--- config.mk ---
export PLATFORM = ihp-sg13g2
export DESIGN_NAME = lmg_move_unpacker
export DESIGN_NICKNAME = d
export VERILOG_FILES = /design/src/rtl/chess_lmg_pkg.sv /design/src/rtl/lmg_move_unpacker_lsb_pick.sv /design/src/rtl/lmg_move_unpacker.sv
export SDC_FILE = /design/constraint.sdc
export NUM_CORES = 1
export LEC_CHECK = 0
export BUFFER_PORTS_ARGS = -buffer_cell sg13g2_buf_2
export CORE_MARGIN = 22
export CORE_UTILIZATION = 53
export DETAILED_ROUTE_END_ITERATION = 7
export GPL_ROUTABILITY_DRIVEN = 0
export PLACE_DENSITY = 0.79
export SKIP_CTS_REPAIR_TIMING = 1
export SLEW_MARGIN = 20
export SYNTH_ARGS = -nofsm -noshare
export SYNTH_HDL_FRONTEND = slang
export SYNTH_SLANG_ARGS = --single-unit
--- constraint.sdc ---
create_clock -name clk -period 1.55 [get_ports clk]
set_input_delay 0.2325 -clock clk [delete_from_list [all_inputs] [get_ports clk]]
set_output_delay 0.2325 -clock clk [all_outputs]
set_load 0.02 [all_outputs]
--- src/rtl/chess_lmg_pkg.sv ---
// chess_lmg_pkg: LMG word geometry, move type and unpacker states shared by the LMG and control blocks
package chess_lmg_pkg;
    localparam int SLOTS = 8;
    localparam int MOVE_W = 18;
    localparam int SLOT_W = MOVE_W + 1;
    localparam int WORD_W = SLOTS * SLOT_W;

    typedef logic [MOVE_W-1:0] move_t;

    typedef enum logic [2:0] {U_IDLE, U_WAIT, U_FETCH, U_CAPT, U_EMIT, U_DONE} unpackState_t;

    function automatic int slotOffset(input int i, input int slotW);
        return i * slotW;
    endfunction
endpackage

--- src/rtl/lmg_move_unpacker_lsb_pick.sv ---
// lsb_pick: lowest set bit of a mask as one-hot, binary index and any-set flag
module lsb_pick #(
    parameter int N = 8,
    parameter int IDX_W = 3
) (
    input  logic [N-1:0]     mask,
    output logic [N-1:0]     oneHot,
    output logic [IDX_W-1:0] idx,
    output logic             any
);
    assign oneHot = mask & (-mask);
    assign any = |mask;
    // Scan from the top so the lowest set bit is written last
    always_comb begin
        idx = '0;
        for (int i = N - 1; i >= 0; i--) if (mask[i]) idx = IDX_W'(i);
    end
endmodule

--- src/rtl/lmg_move_unpacker.sv ---
// lmg_move_unpacker: drains the LMG FIFO after done and streams valid moves one per cycle.
// Build option UNPACK_TERMINATOR_EN: an all-invalid word ends the list instead of being skipped.
module lmg_move_unpacker #(
    parameter int SLOTS = chess_lmg_pkg::SLOTS,
    parameter int MOVE_W = chess_lmg_pkg::MOVE_W,
    parameter int CNT_W = 8
) (
    input  logic                      clk,
    input  logic                      reset,
    input  logic                      start,
    input  logic                      lmg_done,
    input  logic                      lmg_fifo_empty,
    input  logic [SLOTS*(MOVE_W+1)-1:0] lmg_fifo_out,
    output logic                      lmg_rden,
    output logic                      move_valid,
    input  logic                      move_ready,
    output logic [MOVE_W-1:0]         move_data,
    output logic [CNT_W-1:0]          move_index,
    output logic [CNT_W-1:0]          move_count,
    output logic                      list_done,
    output logic                      overflow
);
    import chess_lmg_pkg::*;

    localparam int SW = MOVE_W + 1;
    localparam int IW = $clog2(SLOTS);
    localparam logic [CNT_W-1:0] CMAX = '1;

    unpackState_t state;
    logic [SLOTS*SW-1:0] word, srcWord;
    logic [SLOTS-1:0] mask, curBit, validSlots, nextMask, pickHot;
    logic [IW-1:0] pickIdx;
    logic pickAny, advance, endList;
    logic [CNT_W-1:0] countAfter;
    logic [MOVE_W-1:0] pickData;

    // Slot validity of the word arriving from the FIFO
    always_comb begin
        validSlots = '0;
        for (int i = 0; i < SLOTS; i++) validSlots[i] = ~lmg_fifo_out[slotOffset(i, SW) + MOVE_W];
    end

    // A slot retires on handshake, or silently once the counter has saturated
    assign advance = (state == U_EMIT) && (!move_valid || move_ready);
    assign srcWord = (state == U_CAPT) ? lmg_fifo_out : word;
    assign nextMask = (state == U_CAPT) ? validSlots : (mask & ~curBit);
    assign countAfter = (advance && move_valid) ? move_count + CNT_W'(1) : move_count;
    assign pickData = srcWord[slotOffset(int'(pickIdx), SW) +: MOVE_W];

`ifdef UNPACK_TERMINATOR_EN
    assign endList = lmg_fifo_empty || (state == U_CAPT);
`else
    assign endList = lmg_fifo_empty;
`endif

    lsb_pick #(.N(SLOTS), .IDX_W(IW)) u_pick (
        .mask(nextMask),
        .oneHot(pickHot),
        .idx(pickIdx),
        .any(pickAny)
    );

    // Drain FSM; every output is registered and the next move is preloaded as the current one retires
    always_ff @(posedge clk) begin
        if (reset) begin
            state <= U_IDLE;
            word <= '0;
            mask <= '0;
            curBit <= '0;
            lmg_rden <= 1'b0;
            move_valid <= 1'b0;
            move_data <= '0;
            move_index <= '0;
            move_count <= '0;
            list_done <= 1'b0;
            overflow <= 1'b0;
        end else begin
            case (state)
                U_IDLE, U_DONE: if (start) begin
                    state <= U_WAIT;
                    move_count <= '0;
                    move_index <= '0;
                    overflow <= 1'b0;
                    list_done <= 1'b0;
                end
                U_WAIT: if (lmg_done) begin
                    state <= lmg_fifo_empty ? U_DONE : U_FETCH;
                    lmg_rden <= !lmg_fifo_empty;
                    list_done <= lmg_fifo_empty;
                end
                U_FETCH: begin
                    lmg_rden <= 1'b0;
                    state <= U_CAPT;
                end
                U_CAPT, U_EMIT: if (state == U_CAPT || advance) begin
                    word <= srcWord;
                    mask <= nextMask;
                    curBit <= pickHot;
                    move_data <= pickData;
                    move_index <= countAfter;
                    move_count <= countAfter;
                    move_valid <= pickAny && (countAfter != CMAX);
                    if (advance && !move_valid) overflow <= 1'b1;
                    state <= pickAny ? U_EMIT : (endList ? U_DONE : U_FETCH);
                    lmg_rden <= !pickAny && !endList;
                    list_done <= !pickAny && endList;
                end
                default: state <= U_IDLE;
            endcase
        end
    end
endmodule

==> qor.csv, run 1 <==
metric,value,unit
drc,0,
synth.most_common_cell,nand2_1,
ys.flop_type,dfrbpq_1,
synth_warnings,1,
gr-usage-all-layers,0.126,
grt-ovfl-total,0,
maxSlewHeadroom,0.884,
grt_pass1_vias,12300,
drive_gt1_frac,0.197,
peakVddDrop,9200,uV
critPathTopFamily,buffers and inverters,
io_pins,196,
fin_crit,1.70,ns
clock.fmax,587,MHz
num_vias,12800,
synth_area,21200,um^2
grt_max_degree,17,
fin_crit_sh,1.10,
insertion_delay,0.37,ns
cts_buffers,49,
hold_class,in -> reg,
wl_per_cell,27.7,um
power.leakage,886,nW
cts_tree,built,
first_pass_iters,5,
syn_avg_cell_area,14.4,um^2
worstPathMaxFanout,8,
required,1.77,ns
die_h,244,um
power.density,463,nW/um^2
cp_common_cell,buf_2,
die_area,59400,um^2
fill_cells,1863,
portBuffers,195,
hpwl,47.1,mm
clock-root-buffer,buf_8,
synth_cell_types,39,
end_kind,flip-flop,
tns,-1.38,ns
die-width,244,um
synth_top_area_frac,0.442,
placeableCoreArea,39200,um^2
crit_path_max_incr_delay,0.21,ns
drtIter0Drc,999,
final.setup_skew,0.00500,ns
nWellTaps,0,
critical_path_arrival,1.93,ns
path_clk_slew,0.03,ns
grt_pass1_wl,86.3,mm
run_status,"complete, but fails checks",
wirelength,57.8,mm
ys_seq_elements,191,
setup_ws,-0.155,ns
nNetsFinal,2249,
antenna_cells,0,
startpoint_type,flip-flop,
cts_max_level,5,
synth_top_cells_by_count,"nand2_1 (319), a21oi_1 (207), dfrbpq_1 (191)",
worstPathCellList,nand2b_1 -> a221oi_1 -> buf_8 -> buf_2 -> buf_8 -> buf_2 -> nor3_1 -> nor4_2 -> buf_2 -> a22oi_1 -> a221oi_1,
critPathBufInv,5,
yosys.area.top_type,dfrbpq_1,
rsz0062_at_grt,yes,
synthTopCellsByArea,"dfrbpq_1 (44%), nand2_1 (11%), a21oi_1 (8.9%)",
row_count,52,
clockBufferDepth,3,
cts_sinks,191,
final_hold_viol_count,0,
total_power,0.0129,W
cap_violations,0,
antenna_found_initial,0,
via_per_inst,6.11,
area_delta_synth_final,31.7,%
whs,0.0366,ns
ant_nets,0,
violations,"fanout limit, setup timing",
setup_viol,18,
synth-seq-area-share,0.442,
drv_fanout,1,
synth_cells,1465,
start_util,0.539,
tightest_slew,0.291,ns
slew_violations,0,
crit_type,reg -> reg,
crit_path_top_delay_cell,a221oi_1,
[cell usage in the layout, fill, tap and decap left out, types with 3 or more instances in the layout]
cell | Yosys | final
a21o_1 | 25 | 23
a21oi_1 | 207 | 200
a21oi_2 | 0 | 7
a221oi_1 | 23 | 23
a22oi_1 | 28 | 28
and2_1 | 8 | 7
and4_1 | 18 | 18
buf_1 | 71 | 203
buf_16 | 2 | 17
buf_2 | 49 | 267
buf_4 | 11 | 20
buf_8 | 5 | 65
dfrbpq_1 | 191 | 191
inv_1 | 31 | 32
mux2_1 | 55 | 46
mux2_2 | 2 | 11
nand2_1 | 319 | 317
nand2_2 | 1 | 3
nand2b_1 | 25 | 24
nand3_1 | 52 | 52
nand3b_1 | 4 | 4
nand4_1 | 3 | 3
nor2_1 | 122 | 120
nor2_2 | 1 | 3
nor2b_1 | 5 | 5
nor3_1 | 58 | 58
nor4_1 | 36 | 28
nor4_2 | 1 | 9
o21ai_1 | 67 | 67
or2_1 | 23 | 23
or3_1 | 5 | 5
tiehi | 1 | 191
xor2_1 | 5 | 5
[stage by stage]
| step | worst slack, ns | std cells | cell area, um^2 | util |
|---|---|---|---|---|
| after floorplan | 0.106 | 1655 | 22500 | - |
| after global placement | -0.220 | 2019 | 25900 | 0.659 |
| after detailed placement | -0.210 | 2019 | 25900 | 0.659 |
| after CTS | -0.241 | 2069 | 27400 | 0.698 |
| after global routing | -0.223 | 2090 | 27900 | 0.710 |
| final | -0.155 | 2090 | 27900 | 0.710 |
[tightest hold or removal path, stage by stage]
cell and delay, ns:
buf_2 0.06, nand2_1 0.03, a21oi_1 0.05
[worst paths after layout]
check / startpoint / endpoint / slack [ns] / depth (start not counted)
max: curBit[6] / move_data[10] / -0.15 / 11
min: lmg_fifo_out[147] / word[147] / 0.04 / 3
min reg2reg: overflow / overflow / 0.28 / 2
max reg2reg: curBit[6] / move_data[10] / -0.15 / 11
[state kept, by name (all words and copies together) (netlist names)]
| name | cells |
|---|---|
| word | 144 |
| move_data | 18 |
| move_count | 8 |
| curBit | 7 |
| mask | 7 |
| state | 3 |
| list_done | 1 |
| lmg_rden | 1 |
| move_valid | 1 |
| overflow | 1 |
[cells by family (layout without fill, tap and decap cells)]
group,after synthesis,in the layout,synth area share
multiplexers,57,57,0.0491
flip-flops,191,191,0.442
AO/OA/AOI/OAI,350,350,0.163
XOR/XNOR,6,6,0.00412
AND/OR/NAND/NOR,690,690,0.270
buffers and inverters,170,605,0.0711
other,1,191,0.000343
[report_power, final]
part | internal [W] | total, W | switching (W)
logic | 0.000586 | 0.00138 | 0.000790
registers | 0.00685 | 0.00691 | 0.0000601
clock network | 0.00306 | 0.00461 | 0.00155
total | 0.0105 | 0.0129 | 0.00240
[area by class of cell]
class,instances,area [um^2],area share
Clock buffer,49,1500,0.0540
Clock inverter,1,5.44,0.000195
Inverter,32,180,0.00644
Multi-Input combinational cell,1103,10500,0.375
Sequential cell,191,9360,0.336
Tie cell,191,1390,0.0497
Timing Repair Buffer,523,4990,0.179
[routing by layer]
metal   wire length [um]  vias up  GRT usage  part of all wire
Metal1                 -     6252          -                 -
Metal2             29000     5863      0.319              0.50
Metal3             24000      646      0.184              0.42
Metal4              4770       11     0.0154             0.083
Metal5                64        -          0            0.0011
No activity file was read; power rests on OpenSTA's default activity.
==> run 2: changes to the inputs <==
CORE_UTILIZATION = 60   (was 53)
PLACE_DENSITY = 0.85   (was 0.79)
clock period = 2.04 ns   (was 1.55 ns; I/O delays follow)
==> run 2 against run 1 <==
  * The flow finishes with violations (fanout limit)
  * Sequential share of layout area increased by 2.2 points
  * Register-to-register slack improved by 0.26 ns
  * Routed wire length decreased by 3.3%
  * Worst hold slack improved by 0.036 ns
  * Sequential power decreased by 24%
  * Clock-buffer cell count unchanged
  * Cell area decreased by 6.1%
  * Via count decreased by 2.4%
  * Flip-flop and latch count unchanged
  * First-iteration DRC count increased by 1.0%
  * Global-route usage increased by 0.85 points
  * Largest cell class unchanged
==> qor.csv, run 2 (synthesized netlist as in run 1, its figures left out) <==
metric,value,unit,change
tightest_slew,0.383,ns,+0.0919 ns
violations,fanout limit,,
io_pins,196,,unchanged
required,2.26,ns,+0.49 ns
drv_fanout,1,,unchanged
run_status,"complete, but fails checks",,
drc,0,,unchanged
hold_class,in -> reg,,
worstPathCellList,nand3b_1 -> buf_2 -> buf_2 -> buf_1 -> nor3_2 -> a21o_1 -> buf_8 -> buf_2 -> a21oi_1 -> a221oi_1,,
peakVddDrop,7780,uV,-15%
start_util,0.609,,+0.0696
fin_crit,1.94,ns,+0.232 ns
grt_max_degree,17,,unchanged
placeableCoreArea,34800,um^2,-11%
path_clk_slew,0.03,ns,about the same
whs_path_depth,2,,-1
die-width,232,um,-4.9%
cts_tree,built,,
grt_pass1_wl,83.6,mm,-3.1%
crit_cells,10,,-1
antenna_cells,0,,unchanged
setup_viol,0,,-18
final.setup_skew,0.00620,ns,+0.00120 ns
cts_sinks,191,,unchanged
drive_gt1_frac,0.148,,-0.0487
nWellTaps,0,,unchanged
hpwl,44.6,mm,-5.3%
cap_violations,0,,unchanged
ant_nets,0,,unchanged
antenna_found_initial,0,,unchanged
fin_util,0.753,,+0.0430
drtIter0Drc,1009,,+1.0%
largestRegisters,"word (144), move_data (18), move_count (8)",,
wl_per_cell,28.5,um,+3.1%
grt-ovfl-total,0,,unchanged
final_cell_mix,"nand2_1 (319), buf_2 (214), a21oi_1 (207)",,
insertion_delay,0.38,ns,about the same
wirelength,55.9,mm,-3.3%
power.leakage,678,nW,-24%
startpoint_type,flip-flop,,
nNetsFinal,2120,,-5.7%
portBuffers,195,,unchanged
layout_commonest_cell,nand2_1,,
setup_ws,0.103,ns,+0.258 ns
clock-root-buffer,buf_8,,
crit_type,reg -> reg,,
die_area,53700,um^2,-9.6%
fill_cells,1626,,-13%
die_h,232,um,-4.9%
cts_buffers,49,,unchanged
num_vias,12500,,-2.4%
regMostFlops,word,,
gr-usage-all-layers,0.134,,+0.00854
slew_violations,0,,unchanged
critical_path_arrival,2.16,ns,+0.23 ns
crit_path_top_delay_cell,a21o_1,,
clockBufferDepth,3,,unchanged
cp_common_cell,buf_2,,
area_delta_synth_final,23.7,%,
first_pass_iters,5,,unchanged
maxSlewHeadroom,0.847,,-0.0367
fin_crit_sh,0.949,,-0.150
row_count,49,,-5.8%
clock.fmax,516,MHz,-12%
via_per_inst,6.35,,+4.0%
worstPathMaxFanout,8,,unchanged
end_kind,flip-flop,,
place_ws,0.0129,ns,+0.223 ns
largest_reg_flops,144,,unchanged
final_hold_viol_count,0,,unchanged
grt_pass1_vias,11900,,-3.4%
crit_path_max_incr_delay,0.25,ns,+0.04 ns
cts_max_level,5,,unchanged
r2r_cells,10,,-1
power.density,370,nW/um^2,-20%
critPathBufInv,5,,unchanged
critPathTopFamily,buffers and inverters,,
==> run 2: changes by cell type in the layout (fill, tap and decap cells not counted), sizes merged <==
cell,change
buf,-129
==> run 2: power breakdown <==
| group | internal (W) | switching, W |
|---|---|---|
| Sequential | 0.00520 | 0.0000467 |
| Clock | 0.00233 | 0.00117 |
| Combinational | 0.000361 | 0.000571 |
| Total | 0.00789 | 0.00179 |
==> run 2: final timing paths <==
check,startpoint,to,slack (ns)
setup reg to reg,state[2],move_data[10],0.10
hold reg to reg,overflow,overflow,0.29
hold / removal,reset,word[41],0.07
setup / recovery,state[2],move_data[10],0.10
==> run 2: worst register-to-register path, stage delays in order (launching register included) <==
cell and delay, ns:
dfrbpq_1 0.23, nand3b_1 0.17, buf_2 0.14, buf_2 0.12, buf_1 0.12, nor3_2 0.15
a21o_1 0.25, buf_8 0.14, buf_2 0.11, a21oi_1 0.16, a221oi_1 0.18
==> run 2: metrics by stage <==
step / hold WS, ns / instances / power (W) / setup TNS [ns] / instance area (um^2)
final: 0.0730 / 1961 / 0.00968 / 0 / 26200
after global routing: 0.0538 / 1961 / 0.00994 / -0.000982 / 26200
after CTS: 0.0595 / 1960 / 0.00965 / 0 / 26100
after detailed placement: 0.283 / 1910 / 0.00618 / 0 / 24600
after global placement: 0.270 / 1910 / 0.00616 / 0 / 24600
after floorplan: 0.275 / 1655 / 0.00582 / 0 / 22500
==> run 2: metal layers <==
metal,share of wire,track usage,wire length [um],vias to the layer above
Metal1,-,-,-,5982
Metal2,0.49,0.352,27600,5696
Metal3,0.40,0.192,22600,775
Metal4,0.10,0.0121,5580,7
Metal5,0.00093,0,52,-
==> run 2: layout make-up <==
class	count	area [um^2]	area share
Timing Repair Buffer	394	3380	0.129
Clock inverter	1	5.44	0.000208
Sequential cell	191	9360	0.357
Tie cell	191	1390	0.0529
Clock buffer	49	1500	0.0574
Multi-Input combinational cell	1103	10400	0.396
Inverter	32	176	0.00672
==> run 3: changes to the inputs <==
CORE_MARGIN = 20   (was 22)
SETUP_SLACK_MARGIN = 0.15   (was unset)
==> run 3 against run 2 <==
  * The flow still finishes with violations (fanout limit)
  * Die area fell by 3.4%
  * Critical path depth stayed put
  * Clock power about the same
  * Worst setup slack improved by 0.13 ns
==> qor.csv, run 3 (synthesized netlist as in run 1, its figures left out) <==
metric,value,unit,change
maxSlewHeadroom,0.822,,-0.0252
end_kind,flip-flop,,
place_ws,0.0855,ns,+0.0727 ns
portBuffers,195,,unchanged
grt-ovfl-total,0,,unchanged
r2r_cells,10,,unchanged
drtIter0Drc,923,,-8.5%
row_count,48,,-2.0%
rsz0062_at_grt,no,,
antenna_found_initial,0,,unchanged
antenna_cells,0,,unchanged
cts_sinks,191,,unchanged
largestRegisters,"word (144), move_data (18), move_count (8)",,
crit_path_max_incr_delay,0.20,ns,-0.05 ns
run_status,"complete, but fails checks",,
grt_pass1_vias,11600,,-2.0%
final_cell_mix,"nand2_1 (319), buf_2 (230), a21oi_1 (200)",,
worstPathCellList,nor2b_1 -> a221oi_1 -> buf_2 -> o21ai_1 -> buf_4 -> buf_1 -> mux2_1 -> mux2_1 -> a21oi_2 -> a221oi_1,,
fill_cells,1519,,-6.6%
crit_cells,10,,unchanged
die_h,228,um,-1.7%
critPathTopFamily,compound AO/OA/AOI/OAI gates,,
ant_nets,0,,unchanged
r2r_slack,0.23,ns,+0.13 ns
power.density,369,nW/um^2,-0.27%
layout.area.seq,9360,um^2,unchanged
die-width,228,um,-1.7%
placeableCoreArea,34000,um^2,-2.3%
cts_buffers,49,,unchanged
p_sw,0.00178,W,-0.65%
tns,0,ns,unchanged
seq_power_share,0.542,,about the same
critPathBufInv,3,,-2
timing.rr.start,mask[4],,
final.setup_skew,0.00477,ns,-0.00143 ns
tightest_slew,0.446,ns,+0.0632 ns
hpwl,43.4,mm,-2.8%
layout_commonest_cell,nand2_1,,
area_delta_synth_final,23.9,%,
hold_class,in -> reg,,
cts_max_level,5,,unchanged
cap_violations,0,,unchanged
p_int,0.00789,W,about the same
critical_path_arrival,2.04,ns,-0.12 ns
wl_per_cell,27.6,um,-3.4%
wirelength,54.1,mm,-3.2%
fin_util,0.772,,+0.0188
fin_crit_sh,0.885,,-0.0643
first_pass_iters,4,,-1
clock.fmax,554,MHz,+7.3%
startpoint_type,flip-flop,,
final_hold_viol_count,0,,unchanged
die_area,51900,um^2,-3.4%
clock_power_share,0.362,,about the same
swShare,0.184,,-0.000971
setup.worst_path.start,mask[4],,
whs_path_depth,3,,+1
grt_pass1_wl,81.9,mm,-2.1%
gr-usage-all-layers,0.137,,+0.00253
crit_type,reg -> reg,,
nNetsFinal,2124,,+0.19%
io_pins,196,,unchanged
grt_max_degree,17,,unchanged
peakVddDrop,4390,uV,-44%
cp-endpoint,move_data[4],,
fin_crit,1.81,ns,-0.131 ns
drc,0,,unchanged
power_frac_comb,0.096,,about the same
clock-root-buffer,buf_8,,
violations,fanout limit,,
largest_reg_flops,144,,unchanged
worstPathMaxFanout,4,,-4
required,2.28,ns,+0.02 ns
setup_viol,0,,unchanged
setup_ws,0.235,ns,+0.131 ns
start_util,0.623,,+0.0143
regMostFlops,word,,
num_vias,12200,,-1.8%
slew_violations,0,,unchanged
multi_input_area,10300,um^2,-0.47%
via_per_inst,6.23,,-2.0%
crit_path_top_delay_cell,mux2_1,,
drv_fanout,1,,unchanged
timing.rr.end,move_data[4],,
nWellTaps,0,,unchanged
power.leakage,632,nW,-6.7%
insertion_delay,0.37,ns,about the same
drive_gt1_frac,0.158,,+0.00937
path_clk_slew,0.03,ns,about the same
clockBufferDepth,3,,unchanged
cts_tree,built,,
[run 3: cell count changes in the layout (fill, tap and decap cells not counted)]
cell,before,now
buf_2,214,230
a21oi_1,207,200
nor4_1,28,36
buf_1,171,155
nor4_2,9,1
a21oi_2,0,7
buf_4,2,6
[run 3: through the flow]
stage / hold WS (ns) / std cells / cell area (um^2) / power, W
floorplan: 0.275 / 1655 / 22500 / 0.00582
global placement: 0.270 / 1906 / 24500 / 0.00615
detailed placement: 0.290 / 1906 / 24500 / 0.00617
CTS: 0.0897 / 1956 / 26100 / 0.00965
global route: 0.0884 / 1965 / 26200 / 0.00993
finish: 0.113 / 1965 / 26200 / 0.00967
[run 3: how the worst min path moves through the flow]
stage / from / to / slack, ns
2_1_floorplan: word[19] / word[19] / 0.28
3_3_place_gp: overflow / overflow / 0.27
4_1_cts: lmg_fifo_out[140] / word[140] / 0.09
5_1_grt: lmg_fifo_out[144] / word[144] / 0.09
3_5_place_dp: word[24] / word[24] / 0.29
6_report: lmg_fifo_out[107] / word[107] / 0.11
[run 3: cell type report]
class,instances,area share
inverters,32,0.00671
multi-input cells,1103,0.394
repair buffers,398,0.132
clock inverters,1,0.000208
tie cells,191,0.0529
clock buffers,49,0.0574
flip-flops and latches,191,0.357
[run 3: power by group through the flow]
stage | Clock, W | Combinational [W] | Sequential (W)
floorplan | 0 | 0.000521 | 0.00529
global placement | 0 | 0.000865 | 0.00529
detailed placement | 0 | 0.000882 | 0.00529
CTS | 0.00351 | 0.000891 | 0.00524
global route | 0.00367 | 0.00101 | 0.00525
finish | 0.00350 | 0.000924 | 0.00524
[run 3: tightest hold or removal path: stages]
cell	delay, ns
buf_2	0.06
nand2_1	0.03
a21oi_1	0.05
[run 3: routing by layer]
| layer | up-vias | part of all wire | wire (um) | GRT usage |
|---|---|---|---|---|
| Metal5 | - | 0.00022 | 12 | 0 |
| Metal3 | 660 | 0.39 | 21200 | 0.188 |
| Metal4 | 6 | 0.087 | 4710 | 0.0125 |
| Metal2 | 5588 | 0.52 | 28200 | 0.369 |
| Metal1 | 5984 | - | - | - |
